<file path="config.mk">
export PLATFORM = ihp-sg13g2
export DESIGN_NAME = dfr_batch_scheduler
export DESIGN_NICKNAME = d
export VERILOG_FILES = /design/src/rtl/dfr_batch_scheduler.sv
export SDC_FILE = /design/constraint.sdc
export NUM_CORES = 1
export LEC_CHECK = 0
export BUFFER_PORTS_ARGS = -buffer_cell sg13g2_buf_2
export CAP_MARGIN = 40
export CORE_UTILIZATION = 28
export DETAILED_ROUTE_END_ITERATION = 8
export SLEW_MARGIN = 20
export SYNTH_ARGS = -nofsm -noshare
export SYNTH_HDL_FRONTEND = slang
export SYNTH_SLANG_ARGS = --single-unit
</file>
<file path="constraint.sdc">
create_clock -name clk -period 3.55 [get_ports clk]
set_clock_uncertainty 0.15 [all_clocks]
set_input_delay 0.71 -clock clk [delete_from_list [all_inputs] [get_ports clk]]
set_output_delay 0.71 -clock clk [all_outputs]
set_load 0.01 [all_outputs]
</file>
<file path="src/rtl/dfr_batch_scheduler.sv">
// Batch scheduler for a DFR core: issues one core_start per sample and walks the
// input/result addresses by their strides, with ack timeout, abort and drain handling.
module dfr_batch_scheduler #(
    parameter int unsigned ADDR_WIDTH  = 32,
    parameter int unsigned CNT_WIDTH   = 16,
    parameter int unsigned ACK_TIMEOUT = 16
) (
    input  logic                  clk,
    input  logic                  rst,
    input  logic                  start,
    input  logic                  abort,
    input  logic [CNT_WIDTH-1:0]  num_samples,
    input  logic [ADDR_WIDTH-1:0] in_base,
    input  logic [ADDR_WIDTH-1:0] in_stride,
    input  logic [ADDR_WIDTH-1:0] out_base,
    input  logic [ADDR_WIDTH-1:0] out_stride,
    input  logic                  core_busy,
    output logic                  core_start,
    output logic [ADDR_WIDTH-1:0] core_in_addr,
    output logic [ADDR_WIDTH-1:0] core_out_addr,
    output logic [CNT_WIDTH-1:0]  sample_idx,
    output logic                  busy,
    output logic                  done,
    output logic                  error
);

    localparam int unsigned TMR_W = (ACK_TIMEOUT > 1) ? $clog2(ACK_TIMEOUT) : 1;

    typedef enum logic [2:0] {
        IDLE,
        LAUNCH,
        WAIT_ACK,
        WAIT_DONE,
        ADVANCE,
        DRAIN
    } state_e;

    state_e                state_q, state_d;
    logic                  busy_q, busy_d;
    logic                  done_q, done_d;
    logic                  error_q, error_d;
    logic                  core_start_q, core_start_d;
    logic [CNT_WIDTH-1:0]  idx_q, idx_d;
    logic [CNT_WIDTH-1:0]  num_q, num_d;
    logic [ADDR_WIDTH-1:0] in_addr_q, in_addr_d;
    logic [ADDR_WIDTH-1:0] out_addr_q, out_addr_d;
    logic [ADDR_WIDTH-1:0] in_stride_q, in_stride_d;
    logic [ADDR_WIDTH-1:0] out_stride_q, out_stride_d;
    logic [TMR_W-1:0]      timer_q, timer_d;

    // Next-state and registered-output logic; abort always takes priority over progress.
    always_comb begin
        state_d      = state_q;
        done_d       = done_q;
        error_d      = error_q;
        core_start_d = 1'b0;
        idx_d        = idx_q;
        num_d        = num_q;
        in_addr_d    = in_addr_q;
        out_addr_d   = out_addr_q;
        in_stride_d  = in_stride_q;
        out_stride_d = out_stride_q;
        timer_d      = timer_q;

        case (state_q)
            IDLE: begin
                if (start && !abort) begin
                    num_d        = num_samples;
                    in_stride_d  = in_stride;
                    out_stride_d = out_stride;
                    in_addr_d    = in_base;
                    out_addr_d   = out_base;
                    idx_d        = '0;
                    error_d      = 1'b0;
                    if (num_samples == '0) begin
                        done_d = 1'b1;
                    end else begin
                        done_d       = 1'b0;
                        state_d      = LAUNCH;
                        core_start_d = 1'b1;
                    end
                end
            end
            LAUNCH: begin
                if (abort) begin
                    state_d = IDLE;
                    error_d = 1'b1;
                end else begin
                    state_d = WAIT_ACK;
                    timer_d = '0;
                end
            end
            WAIT_ACK: begin
                if (abort) begin
                    state_d = DRAIN;
                end else if (core_busy) begin
                    state_d = WAIT_DONE;
                end else if (timer_q == TMR_W'(ACK_TIMEOUT - 1)) begin
                    state_d = IDLE;
                    error_d = 1'b1;
                end else begin
                    timer_d = timer_q + 1'b1;
                end
            end
            WAIT_DONE: begin
                if (abort) begin
                    state_d = DRAIN;
                end else if (!core_busy) begin
                    state_d = ADVANCE;
                end
            end
            ADVANCE: begin
                if (abort) begin
                    state_d = IDLE;
                    error_d = 1'b1;
                end else if (CNT_WIDTH'(idx_q + 1'b1) == num_q) begin
                    state_d = IDLE;
                    done_d  = 1'b1;
                end else begin
                    idx_d        = idx_q + 1'b1;
                    in_addr_d    = in_addr_q + in_stride_q;
                    out_addr_d   = out_addr_q + out_stride_q;
                    state_d      = LAUNCH;
                    core_start_d = 1'b1;
                end
            end
            DRAIN: begin
                if (!core_busy) begin
                    state_d = IDLE;
                    error_d = 1'b1;
                end
            end
            default: state_d = IDLE;
        endcase

        busy_d = (state_d != IDLE);
    end

    always_ff @(posedge clk) begin
        if (rst) begin
            state_q      <= IDLE;
            busy_q       <= 1'b0;
            done_q       <= 1'b0;
            error_q      <= 1'b0;
            core_start_q <= 1'b0;
            idx_q        <= '0;
            num_q        <= '0;
            in_addr_q    <= '0;
            out_addr_q   <= '0;
            in_stride_q  <= '0;
            out_stride_q <= '0;
            timer_q      <= '0;
        end else begin
            state_q      <= state_d;
            busy_q       <= busy_d;
            done_q       <= done_d;
            error_q      <= error_d;
            core_start_q <= core_start_d;
            idx_q        <= idx_d;
            num_q        <= num_d;
            in_addr_q    <= in_addr_d;
            out_addr_q   <= out_addr_d;
            in_stride_q  <= in_stride_d;
            out_stride_q <= out_stride_d;
            timer_q      <= timer_d;
        end
    end

    assign core_start    = core_start_q;
    assign core_in_addr  = in_addr_q;
    assign core_out_addr = out_addr_q;
    assign sample_idx    = idx_q;
    assign busy          = busy_q;
    assign done          = done_q;
    assign error         = error_q;

endmodule

</file>
==> flow_summary.toml, run 1 <==
[run_status]
status = "complete, but fails checks"
failed_checks = "fanout limit"

[setup_path]
crit_required_ns = 3.58
cp_max_fo = 8
crit_type = "reg2reg"
crit_chain = "and3_1 > nand4_1 > nor2_2 > xnor2_1 > a22oi_1 > nor4_1 > and4_1 > a21oi_1 > buf_1 > buf_8 > buf_2 > buf_1 > o21ai_1 > a22oi_1 > nor2_1"
critPathCaptureType = "flop"
cp_num_cells = 15
cp_top_family = "simple AND/OR/NAND/NOR gates"
cp_num_buf_inv = 4
slowest_stage = "nand4_1"
crit_path_max_incr_delay_ns = 0.36
cp.arrival_ns = 2.92
r2r_cells = 15
startpoint_type = "flop"

[logic_synthesis]
synthTopCellsByArea = "dfrbpq_1 38%, nand2_1 8.5%, a21oi_1 6.5%, o21ai_1 5.7%, nor2_1 4.7%"
synth_mux_area_frac = 0.007472
yosysWarnings = 1
synth.most_common_cell = "nand2_1"
syn_area_um2 = 21860
ys_seq_area_frac = 0.3833
synth_comb_area_leader = "simple AND/OR/NAND/NOR gates"
synth_compound_area_frac = 0.2221
synth_top_cell_by_area = "dfrbpq_1"
synth_seq_cells = 171
netlist_instances = 1628
synth_flop_cell = "dfrbpq_1"
avgSynthCellArea_um2 = 13.43
yosysUniqueCellTypes = 34
yosysTopAreaCellShare = 0.3833
synthSimpleGateAreaFrac = 0.2618
synth_xor_xnor_area_share = 0.05778
synth.top_cells.by_count = "257 x nand2_1, 171 x dfrbpq_1, 156 x a21oi_1"

[floorplan]
io_pins = 233
initial_core_util = 0.2840
die_w_um = 314.4
dieArea_um2 = 98850
tap_cells = 0
core_um2 = 76950
die_h_um = 314.4
rows = 73

[clocking]
cts.clk_slew.worst_paths_ns = 0.02
cts_tree = "built"
root_buffer = "buf_16"
clock_sinks = 171
postCtsSetupRepairBufs = 0
cts_resized = 0
ctsHoldBuffers = 0
numCtsBuffers = 49
cts_buffer_depth = 3
htree_levels = 5
clk_latency_ns = 0.31

[routing]
drtIter0Drc = 744
via_per_inst = 6.056
wl_um = 58770
final_antenna_net_count = 0
wl_per_cell_um = 28.40
drc = 0
via_count = 12530
drt_pre_antenna_iters = 4

[place]
dp_hpwl_um = 47510
post_dp_cell_area_um2 = 25000
dp_cells = 2009
gp_congestion = 0.5497
portBuffers = 232

[power]
ir_drop_v = 0.003764
p_per_area_nw_per_um2 = 225.3
leakage_nw = 3222

[timing]
final_hold_viol_count = 0
max_freq_ghz = 0.3463
min_period_over_period = 0.8133
drv_slew = 0
setup_violations = 0
rsz0062_at_grt = "false"
worst_slew_pin_slew_ns = 0.5455
min_period_ns = 2.887
final.setup.tns_ns = 0
drv_fanout = 1
maxSlewHeadroom = 0.7824

[final_layout]
post-route-util = 0.3545
fin_area_um2 = 27280
diodes = 0
post_layout_nonfiller_instances = 2069
drive_gt1_frac = 0.1435
final_nets = 2209
area_delta_synth_final_pct = 24.82

[worst_hold_path]
hp-class = "reg2reg"
min_path_cells = 2

[job]
drv_cap = 0

[grt]
grt_first_pass_wirelength_um = 87810
grt_overflow = 0
grt_pass1_vias = 12220
grt_max_degree = 17
grt_usage = 0.07775
antenna_found_initial = 0
[registers in the layout (all words and copies together), names as in the netlist]
name           cells
core_in_addr      32
core_out_addr     32
in_stride_q       32
out_stride_q      32
num_q             16
sample_idx        16
timer_q            4
state_q            3
busy               1
core_start         1
done               1
error              1
[cell families (layout without fill, tap and decap cells)]
family / after synthesis / in the layout
flip-flops: 171 / 171
XOR/XNOR: 87 / 87
other: 1 / 171
buffers and inverters: 207 / 478
multiplexers: 9 / 9
AND/OR/NAND/NOR: 682 / 682
AO/OA/AOI/OAI: 471 / 471
[final timing paths]
check                      from       endpoint  slack, ns
setup / recovery  sample_idx[1]  sample_idx[1]       0.66
setup reg to reg  sample_idx[1]  sample_idx[1]       0.66
hold / removal            error          error       0.14
hold reg to reg           error          error       0.14
[cell type report]
| class | count | area, µm² |
|---|---|---|
| Tie cell | 171 | 1241 |
| Inverter | 62 | 339.3 |
| Multi-Input combinational cell | 1249 | 12000 |
| Timing Repair Buffer | 356 | 3039 |
| Clock buffer | 49 | 2223 |
| Fill cell | 5090 | 49670 |
| Clock inverter | 11 | 59.88 |
| Sequential cell | 171 | 8377 |
[layer usage]
metal | global-route usage | share of wire | wire, µm | vias up
Metal5 | 0 | 0.00024 | 14 | -
Metal4 | 0.002459 | 0.038 | 2229 | 5
Metal3 | 0.1248 | 0.45 | 26280 | 356
Metal2 | 0.1899 | 0.51 | 30240 | 5694
Metal1 | - | - | - | 6474
[through the flow]
| stage | setup WS (ns) | total power, mW | hold slack [ns] |
|---|---|---|---|
| after floorplan | 1.282 | 3.129 | 0.1331 |
| after global placement | 0.7774 | 3.336 | 0.1316 |
| after detailed placement | 0.6777 | 3.350 | 0.1304 |
| after CTS | 0.6409 | 6.180 | 0.1385 |
| after global routing | 0.4106 | 6.356 | 0.1527 |
| final | 0.6627 | 6.146 | 0.1375 |
[layout by cell type, fill, tap and decap left out, types with 58 or more instances in the layout]
cell,netlist,routed
nand2_1,257,257
dfrbpq_1,171,171
xnor2_1,58,58
nand3_1,61,61
a21o_1,65,65
inv_1,61,72
tiehi,1,171
a21oi_1,156,156
o21ai_1,138,138
nor2_1,142,142
buf_2,23,238
a22oi_1,72,72
buf_1,117,116
[power breakdown]
part,switching (mW),internal [mW]
sequential,0.0836,2.73
combinational,0.302,0.214
clock,0.802,2.01
[tightest hold or removal path, delay by kind of cell (launching register included)]
| kind | cells | cell delay [ns] |
|---|---|---|
| flops | 1 | 0.17 |
| compound gates | 1 | 0.04 |
| simple gates | 1 | 0.04 |
No activity file was read; power rests on OpenSTA's default activity.
==> run 2: changes to the inputs <==
- clock period: 3.55 -> 2.95 ns (I/O delays scaled with it)
==> run 2 against run 1 <==
Compared with the run above: the flow still finishes with violations (fanout limit); sequential cell count unchanged; total power up 20%; clock power up 20%; sequential share of layout area down 0.17 points; sequential power up 20%; utilization up 0.20 points.
==> flow_summary.toml, run 2 (same netlist as run 1, synthesis figures left out) <==
[timing]
fin_ws_ns = 0.2578
max_freq_ghz = 0.3714
final_hold_viol_count = 0
rsz0062_at_grt = "true"
setup_violations = 0
min_period_ns = 2.692
final.setup.tns_ns = 0
min_period_over_period = 0.9126
maxSlewHeadroom = 0.8367
holdWs_ns = 0.1396
worst_slew_pin_slew_ns = 0.4094
drv_slew = 0
drv_fanout = 1

[grt]
grt_overflow = 0
grt_first_pass_wirelength_um = 87000
grt_usage = 0.07596
grt_max_degree = 17
grt_pass1_vias = 12450
antenna_found_initial = 0

[routing]
via_count = 12690
drc = 0
drt_pre_antenna_iters = 5
wl_metal4_um = 2320
wl_um = 58130
metal2Wirelength_um = 29270
wl_per_cell_um = 27.90
via_per_inst = 6.091
wl_metal3_um = 26530
final_antenna_net_count = 0
drtIter0Drc = 785

[final_layout]
fin_area_um2 = 27440
post_layout_nonfiller_instances = 2084
multi_input_area_um2 = 12000
final_nets = 2224
n_fill_cell = 5033
post-route-util = 0.3565
final_cell_mix = "257 x nand2_1, 245 x buf_2, 171 x dfrbpq_1, 171 x tiehi, 156 x a21oi_1"
area_delta_synth_final_pct = 25.52
register_area_um2 = 8377
final_common_cell = "nand2_1"
diodes = 0
drive_gt1_frac = 0.1473

[place]
place_ws_ns = 0.2218
dp_hpwl_um = 47150
dp_cells = 2022
gp_congestion = 0.5545
post_dp_cell_area_um2 = 25130
portBuffers = 232

[floorplan]
rows = 73
dieArea_um2 = 98850
tap_cells = 0
io_pins = 233
die_h_um = 314.4
die_w_um = 314.4
core_um2 = 76950
initial_core_util = 0.2840

[run_status]
failed_checks = "fanout limit"
status = "complete, but fails checks"

[power]
total_power_mw = 7.401
p_int_mw = 5.970
p_switching_mw = 1.428
leakage_nw = 3229
p_per_area_nw_per_um2 = 269.8
ir_drop_v = 0.005815
switching_share = 0.1929
clkPwrFrac = 0.457
p_comb_frac = 0.085
power_frac_seq = 0.458

[clocking]
cts.clk_slew.worst_paths_ns = 0.02
htree_levels = 5
ctsHoldBuffers = 0
numCtsBuffers = 49
clk_latency_ns = 0.30
clock_sinks = 171
cts_resized = 0
cts_tree = "built"
cts_buffer_depth = 3
root_buffer = "buf_16"

[setup_path]
crit_chain = "a22oi_1 > nor3_1 > o21ai_1 > a21oi_1 > or4_1 > a221oi_1 > nor4_1 > or4_1 > a22oi_1 > a21oi_2 > xor2_1 > mux2_1 > a21oi_2"
cp_max_fo = 6
cp.arrival_ns = 2.72
slowest_stage = "or4_1"
r2r_setup_slack_ns = 0.26
startpoint_type = "flop"
crit_path_max_incr_delay_ns = 0.34
crit_type = "reg2reg"
cp_num_buf_inv = 0
critPathCaptureType = "flop"
cp_top_family = "compound AO/OA/AOI/OAI gates"
crit_required_ns = 2.97

[job]
drv_cap = 0

[worst_hold_path]
hp-class = "reg2reg"
run 2: power by group through the flow:
stage / clock network, mW / logic [mW] / registers (mW)
2_1_floorplan: 0 / 0.392 / 3.37
3_3_place_gp: 0 / 0.611 / 3.41
3_5_place_dp: 0 / 0.620 / 3.41
4_1_cts: 3.41 / 0.624 / 3.39
5_1_grt: 3.52 / 0.698 / 3.41
6_report: 3.38 / 0.626 / 3.39
run 2: final timing paths:
| path | start | end | cells after the start |
|---|---|---|---|
| setup reg to reg | core_out_addr[1] | core_out_addr[30] | 13 |
| hold / removal | error | error | 2 |
| hold reg to reg | error | error | 2 |
| setup / recovery | core_out_addr[1] | core_out_addr[30] | 13 |
run 2: area by class of cell:
| class | instances | share of cell area |
|---|---|---|
| Timing Repair Buffer | 371 | 0.1163 |
| Inverter | 62 | 0.01237 |
| Multi-Input combinational cell | 1249 | 0.4375 |
| Clock buffer | 49 | 0.08101 |
| Tie cell | 171 | 0.04524 |
| Sequential cell | 171 | 0.3053 |
| Clock inverter | 11 | 0.002182 |
run 2: worst register-to-register path: cells and delay by family (launching register included):
kind,cells,stage delay (ns)
AO/OA/AOI/OAI,7,1.18
AND/OR/NAND/NOR,4,0.74
flip-flops,1,0.23
multiplexers,1,0.18
XOR/XNOR,1,0.10
run 2: per-layer routing:
layer | vias up | GRT usage | share of wire
Metal4 | 4 | 0.001294 | 0.040
Metal2 | 5813 | 0.1833 | 0.50
Metal1 | 6491 | - | -
Metal5 | - | 0 | 0.00028
Metal3 | 385 | 0.1245 | 0.46
run 2: repair_timing:
action / CTS / global route
setup buffers: 0 / 2
endpoints found under the hold margin: 0 / 0
endpoints found under the setup margin: 0 / 3
